File: src/rtl/can_pkg.sv
// -----------------------------------------------------------------------------
// can_pkg
// Shared definitions for the CAN inter-frame space logic.
//   - can_ifs_state_t : inter-frame space tracker states
//   - MAX_OVERLOAD, INTERMISSION_BITS, SUSPEND_BITS : default timing constants
//   - OVERLOAD_WINDOW_BITS : leading intermission bits in which a dominant
//     level is an overload condition rather than a start of frame
// Configuration macro: SUSPEND_TX_EN (adds the SUSPEND state).
// -----------------------------------------------------------------------------
package can_pkg;

    localparam int MAX_OVERLOAD         = 2;
    localparam int INTERMISSION_BITS    = 3;
    localparam int SUSPEND_BITS         = 8;
    localparam int OVERLOAD_WINDOW_BITS = 2;

    typedef enum logic [2:0] {
        IFS_BUS_IDLE     = 3'd0,
        IFS_FRAME        = 3'd1,
        IFS_INTERMISSION = 3'd2,
        IFS_OVERLOAD     = 3'd3
`ifdef SUSPEND_TX_EN
        ,
        IFS_SUSPEND      = 3'd4
`endif
    } can_ifs_state_t;

endpackage

File: src/rtl/can_intermission_monitor.sv
// -----------------------------------------------------------------------------
// can_intermission_monitor
// Tracks the CAN inter-frame space after each frame (end of EOF, intermission,
// optional suspend-transmission, bus idle), raises overload conditions 1 and 2
// for the overload frame generator and reports SOF / bus-idle status.
//
// Configuration macro: SUSPEND_TX_EN
//   defined   : error-passive transmitters pass through SUSPEND after intermission
//   undefined : intermission always returns to bus idle
//
// Ports:
//   clock, reset_n           clock and asynchronous active-low reset
//   enable                   synchronous enable, low returns everything to reset values
//   sample_point, rx_bit     bit sample strobe and sampled bus level (0 = dominant)
//   eof_last_bit             7th EOF bit marker (only honoured in FRAME)
//   rx_not_ready             receiver asks for a delayed next frame
//   error_passive_tx         node is error-passive and transmitted the last frame
//   overload_frame_complete  overload frame block has finished its frame
//   overload_condition_1/2   one-cycle overload request pulses
//   overload_count           overload frames since last SOF (saturating)
//   sof_detected             one-cycle SOF pulse
//   bus_idle, in_intermission state levels
//   intermission_done        one-cycle pulse, intermission ended recessive
// -----------------------------------------------------------------------------
module can_intermission_monitor #(
    parameter int MAX_OVERLOAD      = can_pkg::MAX_OVERLOAD,
    parameter int INTERMISSION_BITS = can_pkg::INTERMISSION_BITS,
    parameter int SUSPEND_BITS      = can_pkg::SUSPEND_BITS
) (
    input  logic       clock,
    input  logic       reset_n,
    input  logic       enable,
    input  logic       sample_point,
    input  logic       rx_bit,
    input  logic       eof_last_bit,
    input  logic       rx_not_ready,
    input  logic       error_passive_tx,
    input  logic       overload_frame_complete,
    output logic       overload_condition_1,
    output logic       overload_condition_2,
    output logic [1:0] overload_count,
    output logic       sof_detected,
    output logic       bus_idle,
    output logic       in_intermission,
    output logic       intermission_done
);

    import can_pkg::*;

    localparam logic [1:0] MAX_CNT    = 2'(MAX_OVERLOAD);
    localparam logic [3:0] INT_LAST   = 4'(INTERMISSION_BITS - 1);
    localparam logic [3:0] SUSP_LAST  = 4'(SUSPEND_BITS - 1);
    localparam logic [3:0] OVL_WINDOW = 4'(OVERLOAD_WINDOW_BITS);

    can_ifs_state_t state_q, state_d;
    logic [3:0]     bit_cnt_q, bit_cnt_d;
    logic [1:0]     count_q, count_d;
    logic           cond1_q, cond1_d;
    logic           cond2_q, cond2_d;
    logic           sof_q, sof_d;
    logic           done_q, done_d;
    logic           bus_idle_q, bus_idle_d;
    logic           in_int_q, in_int_d;
    logic           room_s;

    // Further overload frames are allowed only below the saturation limit.
    assign room_s = (count_q < MAX_CNT);

`ifndef SUSPEND_TX_EN
    // Without the suspend feature these inputs have no function.
    logic unused_cfg_s;
    assign unused_cfg_s = ^{error_passive_tx, SUSP_LAST};
`endif

    // Next-state, bit counter, overload counter and pulse generation.
    always_comb begin
        state_d   = state_q;
        bit_cnt_d = bit_cnt_q;
        count_d   = count_q;
        cond1_d   = 1'b0;
        cond2_d   = 1'b0;
        sof_d     = 1'b0;
        done_d    = 1'b0;
        if (!enable) begin
            state_d   = IFS_BUS_IDLE;
            bit_cnt_d = 4'd0;
            count_d   = 2'd0;
        end else begin
            // A pulse raised on the previous edge is counted now, so the count
            // presented alongside the pulse is the pre-increment value.
            if ((cond1_q || cond2_q) && room_s) begin
                count_d = count_q + 2'd1;
            end else begin
                count_d = count_q;
            end
            case (state_q)
                IFS_BUS_IDLE: begin
                    if (sample_point && !rx_bit) begin
                        sof_d   = 1'b1;
                        count_d = 2'd0;
                        state_d = IFS_FRAME;
                    end else begin
                        state_d = IFS_BUS_IDLE;
                    end
                end
                IFS_FRAME: begin
                    if (sample_point && eof_last_bit) begin
                        // Dominant last EOF bit outranks a not-ready receiver.
                        if (!rx_bit && room_s) begin
                            cond2_d = 1'b1;
                            state_d = IFS_OVERLOAD;
                        end else if (rx_not_ready && room_s) begin
                            cond1_d = 1'b1;
                            state_d = IFS_OVERLOAD;
                        end else begin
                            bit_cnt_d = 4'd0;
                            state_d   = IFS_INTERMISSION;
                        end
                    end else begin
                        state_d = IFS_FRAME;
                    end
                end
                IFS_INTERMISSION: begin
                    if (sample_point) begin
                        if (!rx_bit) begin
                            // Early dominant bit requests overload unless the
                            // limit is reached; anything else is a new frame.
                            if ((bit_cnt_q < OVL_WINDOW) && room_s) begin
                                cond2_d = 1'b1;
                                state_d = IFS_OVERLOAD;
                            end else begin
                                sof_d     = 1'b1;
                                count_d   = 2'd0;
                                bit_cnt_d = 4'd0;
                                state_d   = IFS_FRAME;
                            end
                        end else if (bit_cnt_q == INT_LAST) begin
                            done_d    = 1'b1;
                            bit_cnt_d = 4'd0;
`ifdef SUSPEND_TX_EN
                            if (error_passive_tx) begin
                                state_d = IFS_SUSPEND;
                            end else begin
                                state_d = IFS_BUS_IDLE;
                            end
`else
                            state_d = IFS_BUS_IDLE;
`endif
                        end else begin
                            bit_cnt_d = bit_cnt_q + 4'd1;
                        end
                    end else begin
                        state_d = IFS_INTERMISSION;
                    end
                end
                IFS_OVERLOAD: begin
                    // Bus samples belong to the overload frame and are ignored.
                    if (overload_frame_complete) begin
                        bit_cnt_d = 4'd0;
                        state_d   = IFS_INTERMISSION;
                    end else begin
                        state_d = IFS_OVERLOAD;
                    end
                end
`ifdef SUSPEND_TX_EN
                IFS_SUSPEND: begin
                    if (sample_point) begin
                        if (!rx_bit) begin
                            sof_d     = 1'b1;
                            count_d   = 2'd0;
                            bit_cnt_d = 4'd0;
                            state_d   = IFS_FRAME;
                        end else if (bit_cnt_q == SUSP_LAST) begin
                            bit_cnt_d = 4'd0;
                            state_d   = IFS_BUS_IDLE;
                        end else begin
                            bit_cnt_d = bit_cnt_q + 4'd1;
                        end
                    end else begin
                        state_d = IFS_SUSPEND;
                    end
                end
`endif
                default: begin
                    state_d   = IFS_BUS_IDLE;
                    bit_cnt_d = 4'd0;
                end
            endcase
        end
        // Level outputs follow the state being entered so they are registered.
        bus_idle_d = (state_d == IFS_BUS_IDLE);
        in_int_d   = (state_d == IFS_INTERMISSION);
    end

    // State, counters and registered outputs.
    always_ff @(posedge clock or negedge reset_n) begin
        if (!reset_n) begin
            state_q    <= IFS_BUS_IDLE;
            bit_cnt_q  <= 4'd0;
            count_q    <= 2'd0;
            cond1_q    <= 1'b0;
            cond2_q    <= 1'b0;
            sof_q      <= 1'b0;
            done_q     <= 1'b0;
            bus_idle_q <= 1'b1;
            in_int_q   <= 1'b0;
        end else begin
            state_q    <= state_d;
            bit_cnt_q  <= bit_cnt_d;
            count_q    <= count_d;
            cond1_q    <= cond1_d;
            cond2_q    <= cond2_d;
            sof_q      <= sof_d;
            done_q     <= done_d;
            bus_idle_q <= bus_idle_d;
            in_int_q   <= in_int_d;
        end
    end

    assign overload_condition_1 = cond1_q;
    assign overload_condition_2 = cond2_q;
    assign overload_count       = count_q;
    assign sof_detected         = sof_q;
    assign bus_idle             = bus_idle_q;
    assign in_intermission      = in_int_q;
    assign intermission_done    = done_q;

endmodule
File: config.mk
export PLATFORM = ihp-sg13g2
export DESIGN_NAME = can_intermission_monitor
export DESIGN_NICKNAME = d
export VERILOG_FILES = /design/src/rtl/can_pkg.sv /design/src/rtl/can_intermission_monitor.sv
export SDC_FILE = /design/constraint.sdc
export NUM_CORES = 1
export LEC_CHECK = 0
export BUFFER_PORTS_ARGS = -buffer_cell sg13g2_buf_4
export CORE_AREA = 24 24 87 90
export CTS_CLUSTER_DIAMETER = 120
export CTS_CLUSTER_SIZE = 8
export DETAILED_ROUTE_END_ITERATION = 7
export DIE_AREA = 0 0 111 114
export GPL_TIMING_DRIVEN = 0
export MAX_ROUTING_LAYER = Metal4
export PLACE_DENSITY = 0.56
export SLEW_MARGIN = 10
export SYNTH_ARGS = -nofsm -noshare
export SYNTH_HDL_FRONTEND = slang
export SYNTH_SLANG_ARGS = --single-unit
File: constraint.sdc
create_clock -name clock -period 1.63 [get_ports clock]
set_input_delay 0.163 -clock clock [delete_from_list [all_inputs] [get_ports clock]]
set_output_delay 0.163 -clock clock [all_outputs]
set_load 0.01 [all_outputs]
# Word-level counts from Yosys, hierarchy flattened
# Cells that the tools add are included.
[totals] input_bits=9 out_inout_bits=8 register_bits=15 wordCells=87
[op_classes] magnitude_cmp=2 eq_ne=12 n_mux=51 n_reduce_logical=11 addsub=2
[ops] op="4-bit 2-to-1 mux" n=9
[ops] op="1-bit 2-to-1 mux" n=25
[ops] op="4-bit one-hot mux with 4 select lines" n=1
[ops] op="3-bit 2-to-1 mux" n=5
[ops] op="3-bit inequality test, second input constant" n=5
[ops] op="2-bit 2-to-1 mux" n=7
[ops] op="3-bit one-hot mux with 4 select lines" n=1
[ops] op="3-bit by 2-bit equality test with 1-bit output, second input constant" n=3
[ops] op="7-bit AND reduction" n=1
[ops] op="1-bit logical AND" n=6
[ops] op="3-bit zero test" n=2
[ops] op="4-bit by 1-bit adder with 4-bit output, second input constant" n=1
[ops] op="4-bit by 2-bit equality test with 1-bit output, second input constant" n=1
[ops] op="4-bit by 2-bit < comparator with 1-bit output, second input constant" n=1
[ops] op="4-bit inequality test, second input constant" n=1
[ops] op="1-bit one-hot mux with 2 select lines" n=2
[ops] op="2-bit one-hot mux with 2 select lines" n=1
[ops] op="3-bit by 1-bit equality test with 1-bit output, second input constant" n=1
[ops] op="2-bit by 1-bit adder with 2-bit output, second input constant" n=1
[ops] op="2-bit < comparator, second input constant" n=1
[ops] op="2-bit inequality test, second input constant" n=1
[ops] op="1-bit zero test" n=1
[ops] op="1-bit logical OR" n=1

# Depth between registers and ports, before layout
# Gate-level depths: netlist (run 1).
[depth] word_depth=8 ltp_mapped=5 ltp_nobuf=5

# Worst setup path before layout (run 1)
# No wires, ideal clock.
[synth_timing] path_kind="reg-to-reg" from="register state_q[1]" to="register bit_cnt_q[0]" required_time_ns=1.512 setup_time_ns=0.118 path_slack_ns=0.693 stages_incl_launch_ff=6 t_arrival_ns=0.819 period_less_slack_ns=0.937 path_cell_list="dfrbpq_1 > nand3b_1 > nor2_2 > a221oi_1 > and2_1 > mux2_2"
[synth_between] elab_chain_len=3 word_cells_on_any_way=14 cone_classes="eq/ne (10); mux (2); reduce/logical (2)"
[synth_lines] item="start: declaration" line_no="can_intermission_monitor.sv:55" rtl="can_ifs_state_t state_q, state_d;"
[synth_lines] item="start signal: assignment" line_no="can_intermission_monitor.sv:208" rtl="state_q <= state_d;"
[synth_lines] item="3-bit by 2-bit equality test with 1-bit output (tied with other cells)" line_no="can_intermission_monitor.sv:96" rtl="case (state_q)"
[synth_lines] item="4-bit inequality test (no source line) (tied with other cells)"
[synth_lines] item="7-bit AND reduction (no source line) / 4-bit 2-to-1 mux (equally long branches)"
[synth_lines] item="end signal: assignment" line_no="can_intermission_monitor.sv:209" rtl="bit_cnt_q <= bit_cnt_d;"
[synth_lines] item="end: declaration" line_no="can_intermission_monitor.sv:56" rtl="logic [3:0] bit_cnt_q, bit_cnt_d;"
# Several ways; a longest one is shown, not always the timed one.
# A chain may end at the register's enable or synchronous reset.

# Worst setup path in the final report (run 1)
[layout_timing] from="register state_q[1]" to="register bit_cnt_q[3]"
# The elaborated chain is that of the path after synthesis.

==> flow_summary.ini, run 1 <==
[status]
outcome = finished clean

[sta]
drv_slew = 0
skew_ns = 0.00317
tns_ns = 0
rsz0062_at_grt = no
hold_violations = 0
max_freq_mhz = 888
finalSetupViolCount = 0
drv_fanout = 0
tightest_slew_ns = 0.288
maxSlewHeadroom_pct = 88.5
period_share_pct = 69.1
min_period_ns = 1.13

[setup_path]
start_kind = flip-flop
max_stage_delay_ns = 0.28
cp-end-kind = flip-flop
cp_top_family = compound AO/OA/AOI/OAI gates
crit_arrival_ns = 1.19
required_ns = 1.70
critPathMaxFanout = 7
slowest_stage = a221oi_1
critPathKind = reg2reg
critPathBufInv = 0
path_cells = nand3b_1 -> nor2_2 -> a221oi_1 -> and2_1 -> a21o_1

[die]
core-area_sq_mm = 0.00380
die_y_microns = 114
start_util_pct = 35.2
dieWidth_microns = 111
num_rows = 16
tap_cells = 0
io_pins = 17
die_area_sq_mm = 0.0127

[routing]
vias = 613
dr.pass1.iters = 4
wl_per_cell_microns = 23.4
drc = 0
wl_microns = 2430
antenna_left = 0
vias_per_cell = 5.89
drtIter0Drc = 92

[placement]
hpwlAfterDp_microns = 1950
placedCellCount = 101
io_buffers = 15
gp_congestion = 0.613

[layout]
final_util_pct = 42.0
diodes = 0
fill_cells = 251
final_nets = 115
syn2layout_area_growth_pct = 19.4
drive_gt1_share_pct = 20.2
stdcell_count = 104

[clocking]
clk_pin_slew_ns = 0.08
htree_levels = 1
cts_setup_buffers = 0
cts_buffers = 3
cts_buffer_depth = 2
cts-root-buf = buf_2
cts_tree = done
cts_resized = 0
clock_latency_ns = 0.18
cts.sink_count = 14
hold_buffers = 0

[yosys]
synth_compound_area_share_pct = 12.2
synth_top_cell_by_area = dfrbpq_1
synthSimpleGateAreaFrac_pct = 30.7
synth_area_per_cell_sq_um = 15.9
synthMuxAreaShare_pct = 1.49
synth-xor-area-share_pct = 1.09
synthTopCellsByCount = 14 x dfrbpq_1, 10 x nand2_1, 8 x inv_1
post-synth-top-count-cell = dfrbpq_1
synth_area_sq_mm = 0.00134
synth_area_leaders = dfrbpq_1 51%, nand2_1 5.4%, a21oi_1 4.7%, nor2b_1 3.4%, nor3_1 3.4%
synth_warnings = 1
ys_types = 23
syn_nets = 93
syn_inst = 84
ys_ff_latch = 14
synth_top_area_share_pct = 51.3
synth_top_flop_cell = dfrbpq_1
ys_seq_area_share_pct = 51.3
synth_comb_area_leader = simple AND/OR/NAND/NOR gates

[global_routing]
grt_pass1_wl_microns = 4040
grt-ovfl-total = 0
grt_usage_pct = 4.10
grt_pass1_vias = 653
antenna_found_initial = 0
grt_max_degree = 9

[power]
clock_power_share_pct = 17.1
p_seq_share_pct = 75.4
total_power_uw = 626
ir_drop_v = 0.00206
power-per-cell-area_mw_per_mm2 = 392
p_int_uw = 528
swShare_pct = 15.5
p_comb_share_pct = 7.5
p_leak_nw = 143
p_switching_uw = 97.1

[worst_hold_path]
worstHoldPathType = in2reg

[job]
drv_cap = 0
==> routing by layer <==
metal / vias to the layer above / track usage, % / part of all wire, % / wire length (microns)
Metal1: 343 / - / - / -
Metal2: 270 / 7.60 / 54 / 1310
Metal3: 0 / 4.55 / 46 / 1120
Metal4: 0 / 0 / 0 / 0
Metal5: - / - / 0 / 0
==> logic make-up after synthesis <==
logic type,Yosys count
AO/OA/AOI/OAI,16
flip-flops,14
multiplexers,1
AND/OR/NAND/NOR,44
buffers and inverters,8
XOR/XNOR,1
==> per-stage QoR <==
stage	cell area, sq um	hold WS [ns]	setup WS [ns]
2_1_floorplan	1340	0.224	0.693
3_3_place_gp	1550	0.330	0.539
3_5_place_dp	1570	0.323	0.532
4_1_cts	1600	0.141	0.501
5_1_grt	1600	0.121	0.387
6_report	1600	0.143	0.504
==> worst reg2reg max path: stages, from the launching register on <==
cell and delay (ns):
dfrbpq_1 0.27, nand3b_1 0.14, nor2_2 0.05, a221oi_1 0.28
and2_1 0.17, a21o_1 0.11
==> final timing paths <==
path	from	end	slack, ns	cells after the start
worst min-delay path	rx_not_ready	overload_condition_1	0.14	3
min in group asynchronous	reset_n	bit_cnt_q[2]	0.37	2
max in group asynchronous	reset_n	overload_condition_2	1.20	2
worst max register to register	state_q[1]	bit_cnt_q[3]	0.50	5
worst max-delay path	state_q[1]	bit_cnt_q[3]	0.50	5
worst min register to register	overload_count[0]	overload_count[1]	0.35	2
==> layout by cell type (no fill, tap or decap) <==
master    synthesis  routed
nor2_1            5       5
or2_1             2       2
inv_1             8       8
buf_4             0      15
buf_1             0       2
mux2_2            1       1
or4_1             1       1
a21oi_1           7       7
nand2b_1          2       2
nand4_1           2       2
a21o_1            2       2
nor4_1            2       2
nor2_2            1       1
a221oi_1          2       2
and2_1            3       3
nand3_1           2       2
nand3b_1          2       2
dfrbpq_1         14      14
or3_1             1       1
o21ai_1           5       5
nand2_1          10      10
nor4_2            1       1
xor2_1            1       1
nor2b_1           5       5
buf_2             0       3
nor3_1            5       5
==> power by group through the flow <==
stage | logic (mW) | registers (mW) | clock network (mW)
CTS | 0.0480 | 0.471 | 0.111
detailed placement | 0.0479 | 0.483 | 0
finish | 0.0468 | 0.472 | 0.107
global placement | 0.0468 | 0.483 | 0
global route | 0.0531 | 0.470 | 0.126
floorplan | 0.0195 | 0.483 | 0
==> flip-flops by register name, summed over array words and instances, names as in the netlist <==
name                  flops
overload_condition_1      1
bus_idle                  1
in_intermission           1
overload_condition_2      1
overload_count            2
bit_cnt_q                 4
intermission_done         1
sof_detected              1
state_q                   2
==> layout make-up <==
type                            count  area, sq um  area share [%]
Clock buffer                        3         27.2            1.70
Sequential cell                    14          686            43.0
Multi-Input combinational cell     62          608            38.1
Inverter                            8         43.5            2.73
Timing Repair Buffer               17          232            14.5
Note: power is estimated with default switching activity, not from simulation.
==> inputs of run 2 (changes only) <==
--- a/config.mk
+++ b/config.mk
@@ -13,7 +13,7 @@
 export DIE_AREA = 0 0 111 114
 export GPL_TIMING_DRIVEN = 0
 export MAX_ROUTING_LAYER = Metal4
-export PLACE_DENSITY = 0.56
+export PLACE_DENSITY = 0.58
 export SLEW_MARGIN = 10
 export SYNTH_ARGS = -nofsm -noshare
 export SYNTH_HDL_FRONTEND = slang
==> constraint.sdc (replaced) <==
create_clock -name clock -period 1 [get_ports clock]
set_input_delay 0.1 -clock clock [delete_from_list [all_inputs] [get_ports clock]]
set_output_delay 0.1 -clock clock [all_outputs]
set_load 0.01 [all_outputs]
==> run 2 against run 1 <==
  * The run now ends with setup timing unresolved
  * Clock power up 64%
  * Die area unchanged
  * Routed wire length up 14%
  * Power up 65%
  * Sequential power up 63%
  * First-iteration DRC count down 52%
  * Count of clock-buffer cells in the layout unchanged
  * Critical endpoint is now bit_cnt_q[0]
==> flow_summary.ini, run 2 (synthesis results as in run 1) <==
[placement]
io_buffers = 15
placedCellCount = 101
hpwlAfterDp_microns = 1930
gp_congestion = 0.601

[sta]
max_freq_mhz = 945
finalSetupViolCount = 4
min_period_ns = 1.06
whs_ns = 0.0808
period_share_pct = 106
maxSlewHeadroom_pct = 88.1
skew_ns = 0.0112
drv_fanout = 0
tightest_slew_ns = 0.298
hold_violations = 0
drv_slew = 0
rsz0062_at_grt = yes
setup_ws_ns = -0.0582

[routing]
dr.max_layer_used = Metal4
drtIter0Drc = 44
wl_metal4_microns = 5
antenna_left = 0
vias_per_cell = 5.93
wl_per_cell_microns = 23.0
wirelength_metal2_microns = 1500
dr.pass1.iters = 4
wl_microns = 2770
vias = 711
wl_metal3_microns = 1260
drc = 0

[setup_path]
rr_startpoint = bit_cnt_q[2]
start_kind = flip-flop
required_ns = 1.06
timing.critical_path.from = bit_cnt_q[2]
crit_arrival_ns = 1.12
r2r-end = bit_cnt_q[0]
r2r_slack_ns = -0.06
rr_worst_depth = 5
critPathKind = reg2reg
critPathMaxFanout = 4
cp-end-kind = flip-flop

[worst_hold_path]
worstHoldStart = rx_bit
whs_path_depth = 2
worstHoldEndpoint = overload_condition_2
worstHoldPathType = in2reg

[die]
die_area_sq_mm = 0.0127
io_pins = 17
dieWidth_microns = 111
num_rows = 16
start_util_pct = 35.2
die_y_microns = 114
core-area_sq_mm = 0.00380
tap_cells = 0

[clocking]
clk_pin_slew_ns = 0.09
cts_tree = done
cts_buffers = 3
cts-root-buf = buf_2
cts.sink_count = 14
cts_buffer_depth = 2
clock_latency_ns = 0.18
htree_levels = 1

[global_routing]
grt_pass1_wl_microns = 4130
grt_usage_pct = 4.15
grt-ovfl-total = 0
grt_max_degree = 9
grt_pass1_vias = 676
antenna_found_initial = 0

[job]
drv_cap = 0

[power]
clock_power_share_pct = 17.1
p_comb_share_pct = 8.4
swShare_pct = 15.9
p_int_uw = 867
p_switching_uw = 164
p_leak_nw = 137
power-per-cell-area_mw_per_mm2 = 593
p_seq_share_pct = 74.6
ir_drop_v = 0.00549

[status]
violations = setup timing
outcome = finished with violations

[layout]
syn2layout_area_growth_pct = 30.1
multi_input_area_sq_um = 621
regArea_sq_um = 695
diodes = 0
stdcell_count = 120
final_common_cell = buf_1
largest_register_ffs = 4
fill_cells = 237
drive_gt1_share_pct = 25.8
mostFrequentLayoutCells = 16 x buf_1, 15 x buf_4, 10 x nand2_1, 9 x dfrbpq_1, 7 x inv_1
top_register = bit_cnt_q
final_nets = 131
[run 2: changes by cell type in the layout (fill, tap and decap cells not counted)]
cell and delta:
buf_1 +14, dfrbpq_1 -5, a21oi_1 -1, nor3_2 +1
dfrbpq_2 +5, inv_1 -1, inv_2 +1, buf_2 +2
nor3_1 -1, a21oi_2 +1
[run 2: final cells by class]
cell class,count,share of cell area [%]
flip-flops and latches,14,39.9
clock buffers,3,1.56
inverters,8,2.61
repair buffers,33,20.2
multi-input cells,62,35.7
[run 2: per-layer routing]
metal,GRT usage [%],up-vias
Metal1,-,374
Metal2,6.94,331
Metal3,5.14,6
Metal4,0,0
Metal5,-,-
[run 2: worst max-delay path by stage]
stage                   end  slack, ns  cells after the start
2_1_floorplan  bit_cnt_q[0]       0.06                      5
3_3_place_gp   bit_cnt_q[3]      -0.10                      5
3_5_place_dp   bit_cnt_q[0]      -0.08                      5
4_1_cts        bit_cnt_q[2]      -0.02                      6
5_1_grt        bit_cnt_q[2]      -0.12                      6
6_report       bit_cnt_q[0]      -0.06                      5
[run 2: worst max-delay path, stage by stage, from the launching register on]
cell,delay [ns]
dfrbpq_2,0.22
nor4_2,0.16
nor4_1,0.07
a221oi_1,0.21
and2_1,0.18
mux2_2,0.10
[run 2: what timing repair did]
item	4_1_cts	5_1_grt
endpoints found under the setup margin	4	6
setup buffers	7	9
hold endpoints to repair	0	0
resized for setup	6	2
pin swaps	4	6
hold buffers	0	0
[run 2: power groups by stage]
stage / registers (mW) / logic, mW / clock network [mW]
final: 0.769 / 0.0864 / 0.176
after global routing: 0.766 / 0.0982 / 0.207
after CTS: 0.769 / 0.0810 / 0.186
after detailed placement: 0.787 / 0.0781 / 0
after global placement: 0.787 / 0.0764 / 0
after floorplan: 0.787 / 0.0318 / 0
[run 2: through the flow]
step           setup slack (ns)  setup TNS (ns)  total power [mW]  util, %  area (sq um)
2_1_floorplan            0.0627               0             0.819        -          1340
3_3_place_gp             -0.101          -0.288             0.864     40.9          1550
3_5_place_dp            -0.0819          -0.203             0.865     41.3          1570
4_1_cts                 -0.0150         -0.0357              1.04     43.7          1660
5_1_grt                  -0.124          -0.583              1.07     45.8          1740
6_report                -0.0582          -0.161              1.03     45.8          1740
==> inputs of run 3 (changes only) <==
--- a/config.mk
+++ b/config.mk
@@ -13,7 +13,6 @@
 export DIE_AREA = 0 0 111 114
 export GPL_TIMING_DRIVEN = 0
 export MAX_ROUTING_LAYER = Metal4
-export PLACE_DENSITY = 0.58
 export SLEW_MARGIN = 10
 export SYNTH_ARGS = -nofsm -noshare
 export SYNTH_HDL_FRONTEND = slang
==> run 3 against run 2 <==
  * Clock power fell by 5%
  * Non-clock buffer count down 5
  * Combinational power down 7.4%
  * The flow now finishes without violations
  * Core utilization fell by 1.1 points
  * Sequential cell count is the same
  * First-iteration DRC count up 84%
  * Register-to-register slack better by 0.06 ns
  * Routed wire length down 7.4%
  * Cell area decreased by 2.4%
  * Via count fell by 3.4%
  * Sequential share of layout area rose by 1.1 points
  * Worst setup slack better by 0.060 ns
==> flow_summary.ini, run 3 (synthesis results as in run 1) <==
[clocking]
cts_buffer_depth = 2
hold_buffers = 0
clk_pin_slew_ns = 0.07
cts-root-buf = buf_2
cts_buffers = 3
htree_levels = 1
cts.sink_count = 14
cts_tree = done
clock_latency_ns = 0.17

[layout]
mostFrequentLayoutCells = 15 x buf_4, 12 x buf_1, 10 x nand2_1, 8 x dfrbpq_1
diodes = 0
top_register = bit_cnt_q
syn2layout_area_growth_pct = 27.0
final_area_sq_mm = 0.00170
largest_register_ffs = 4
final_common_cell = buf_4
drive_gt1_share_pct = 26.1
final_nets = 126

[setup_path]
path_cells = nor4_2 -> nor4_1 -> a221oi_1 -> and2_1 -> mux2_2
crit_arrival_ns = 1.06
required_ns = 1.07
r2r_slack_ns = 0.002
max_stage_delay_ns = 0.21
cp-end-kind = flip-flop
r2r-end = bit_cnt_q[0]
rr_worst_depth = 5
cp_top_family = simple AND/OR/NAND/NOR gates
critPathBufInv = 0
rr_startpoint = bit_cnt_q[3]
critPathMaxFanout = 4
critPathKind = reg2reg
start_kind = flip-flop
slowest_stage = dfrbpq_2

[power]
ir_drop_v = 0.00216
total_power_mw = 1.02
power-per-cell-area_mw_per_mm2 = 600
p_leak_nw = 138

[routing]
wl_microns = 2560
drc = 0
vias = 687
antenna_left = 0
drtIter0Drc = 81
vias_per_cell = 5.97
dr.pass1.iters = 4
wl_per_cell_microns = 22.3

[sta]
tightest_slew_ns = 0.248
period_share_pct = 99.8
skew_ns = 0.000520
max_freq_mhz = 1000
hold_violations = 0
min_period_ns = 0.998
rsz0062_at_grt = yes
drv_fanout = 0
drv_slew = 0
finalSetupViolCount = 0
maxSlewHeadroom_pct = 90.1

[die]
io_pins = 17
start_util_pct = 35.2
dieWidth_microns = 111
die_area_sq_mm = 0.0127
tap_cells = 0
core-area_sq_mm = 0.00380
die_y_microns = 114
num_rows = 16

[global_routing]
grt_pass1_vias = 706
grt-ovfl-total = 0
antenna_found_initial = 0
grt_usage_pct = 4.45
grt_pass1_wl_microns = 4330
grt_max_degree = 9

[placement]
placed_area_sq_mm = 0.00157
hpwlAfterDp_microns = 1990
gp_congestion = 0.627
io_buffers = 15

[status]
outcome = finished clean

[worst_hold_path]
whs_path_depth = 3
worstHoldStart = rx_not_ready
worstHoldPathType = in2reg
worstHoldEndpoint = overload_condition_1

[job]
drv_cap = 0
## run 3: stage by stage
stage	hold slack, ns	cells	setup TNS [ns]	util [%]	setup WS (ns)
after global placement	0.273	99	-0.189	40.9	-0.0780
after floorplan	0.161	84	0	-	0.0627
after CTS	0.0707	114	0	44.2	0.00863
final	0.0807	115	0	44.7	0.00160
after global routing	0.0636	115	-0.464	44.7	-0.121
after detailed placement	0.270	101	-0.218	41.3	-0.0830
## run 3: timing repair
action / 4_1_cts / 5_1_grt
setup buffers: 10 / 1
resized for setup: 6 / 2
setup endpoints to repair: 4 / 6
pin swaps: 3 / 3
## run 3: worst register-to-register path, delay by kind of cell, from the launching register on
family          cells  stage delay (ns)
compound gates      1             0.18
simple gates        3             0.40
flops               1             0.21
mux                 1             0.10
## run 3: power breakdown
part / total, mW / internal (mW) / switching, mW
Clock: 0.167 / 0.0605 / 0.107
Combinational: 0.0800 / 0.0396 / 0.0404
Sequential: 0.772 / 0.766 / 0.00589
## run 3: layer usage
| metal | global-route usage, % | wire (microns) |
|---|---|---|
| Metal4 | 0 | 78 |
| Metal3 | 4.32 | 1060 |
| Metal5 | - | 0 |
| Metal2 | 9.06 | 1430 |
## run 3: cell type report
class / instances / area, sq um
multi-input combinational: 62 / 615
timing repair buffer: 28 / 314
fill: 241 / 2100
clock buffer: 3 / 27.2
sequential: 14 / 697
inverter: 8 / 45.4
## run 3: worst max path at each step
stage / cells after the start / endpoint / slack, ns / startpoint
after floorplan: 5 / bit_cnt_q[0] / 0.06 / state_q[1]
after global placement: 5 / bit_cnt_q[3] / -0.08 / state_q[1]
after detailed placement: 5 / bit_cnt_q[3] / -0.08 / state_q[1]
after CTS: 6 / bit_cnt_q[2] / 0.009 / overload_count[1]
after global routing: 6 / bit_cnt_q[2] / -0.12 / overload_count[1]
final: 5 / bit_cnt_q[0] / 0.002 / bit_cnt_q[3]
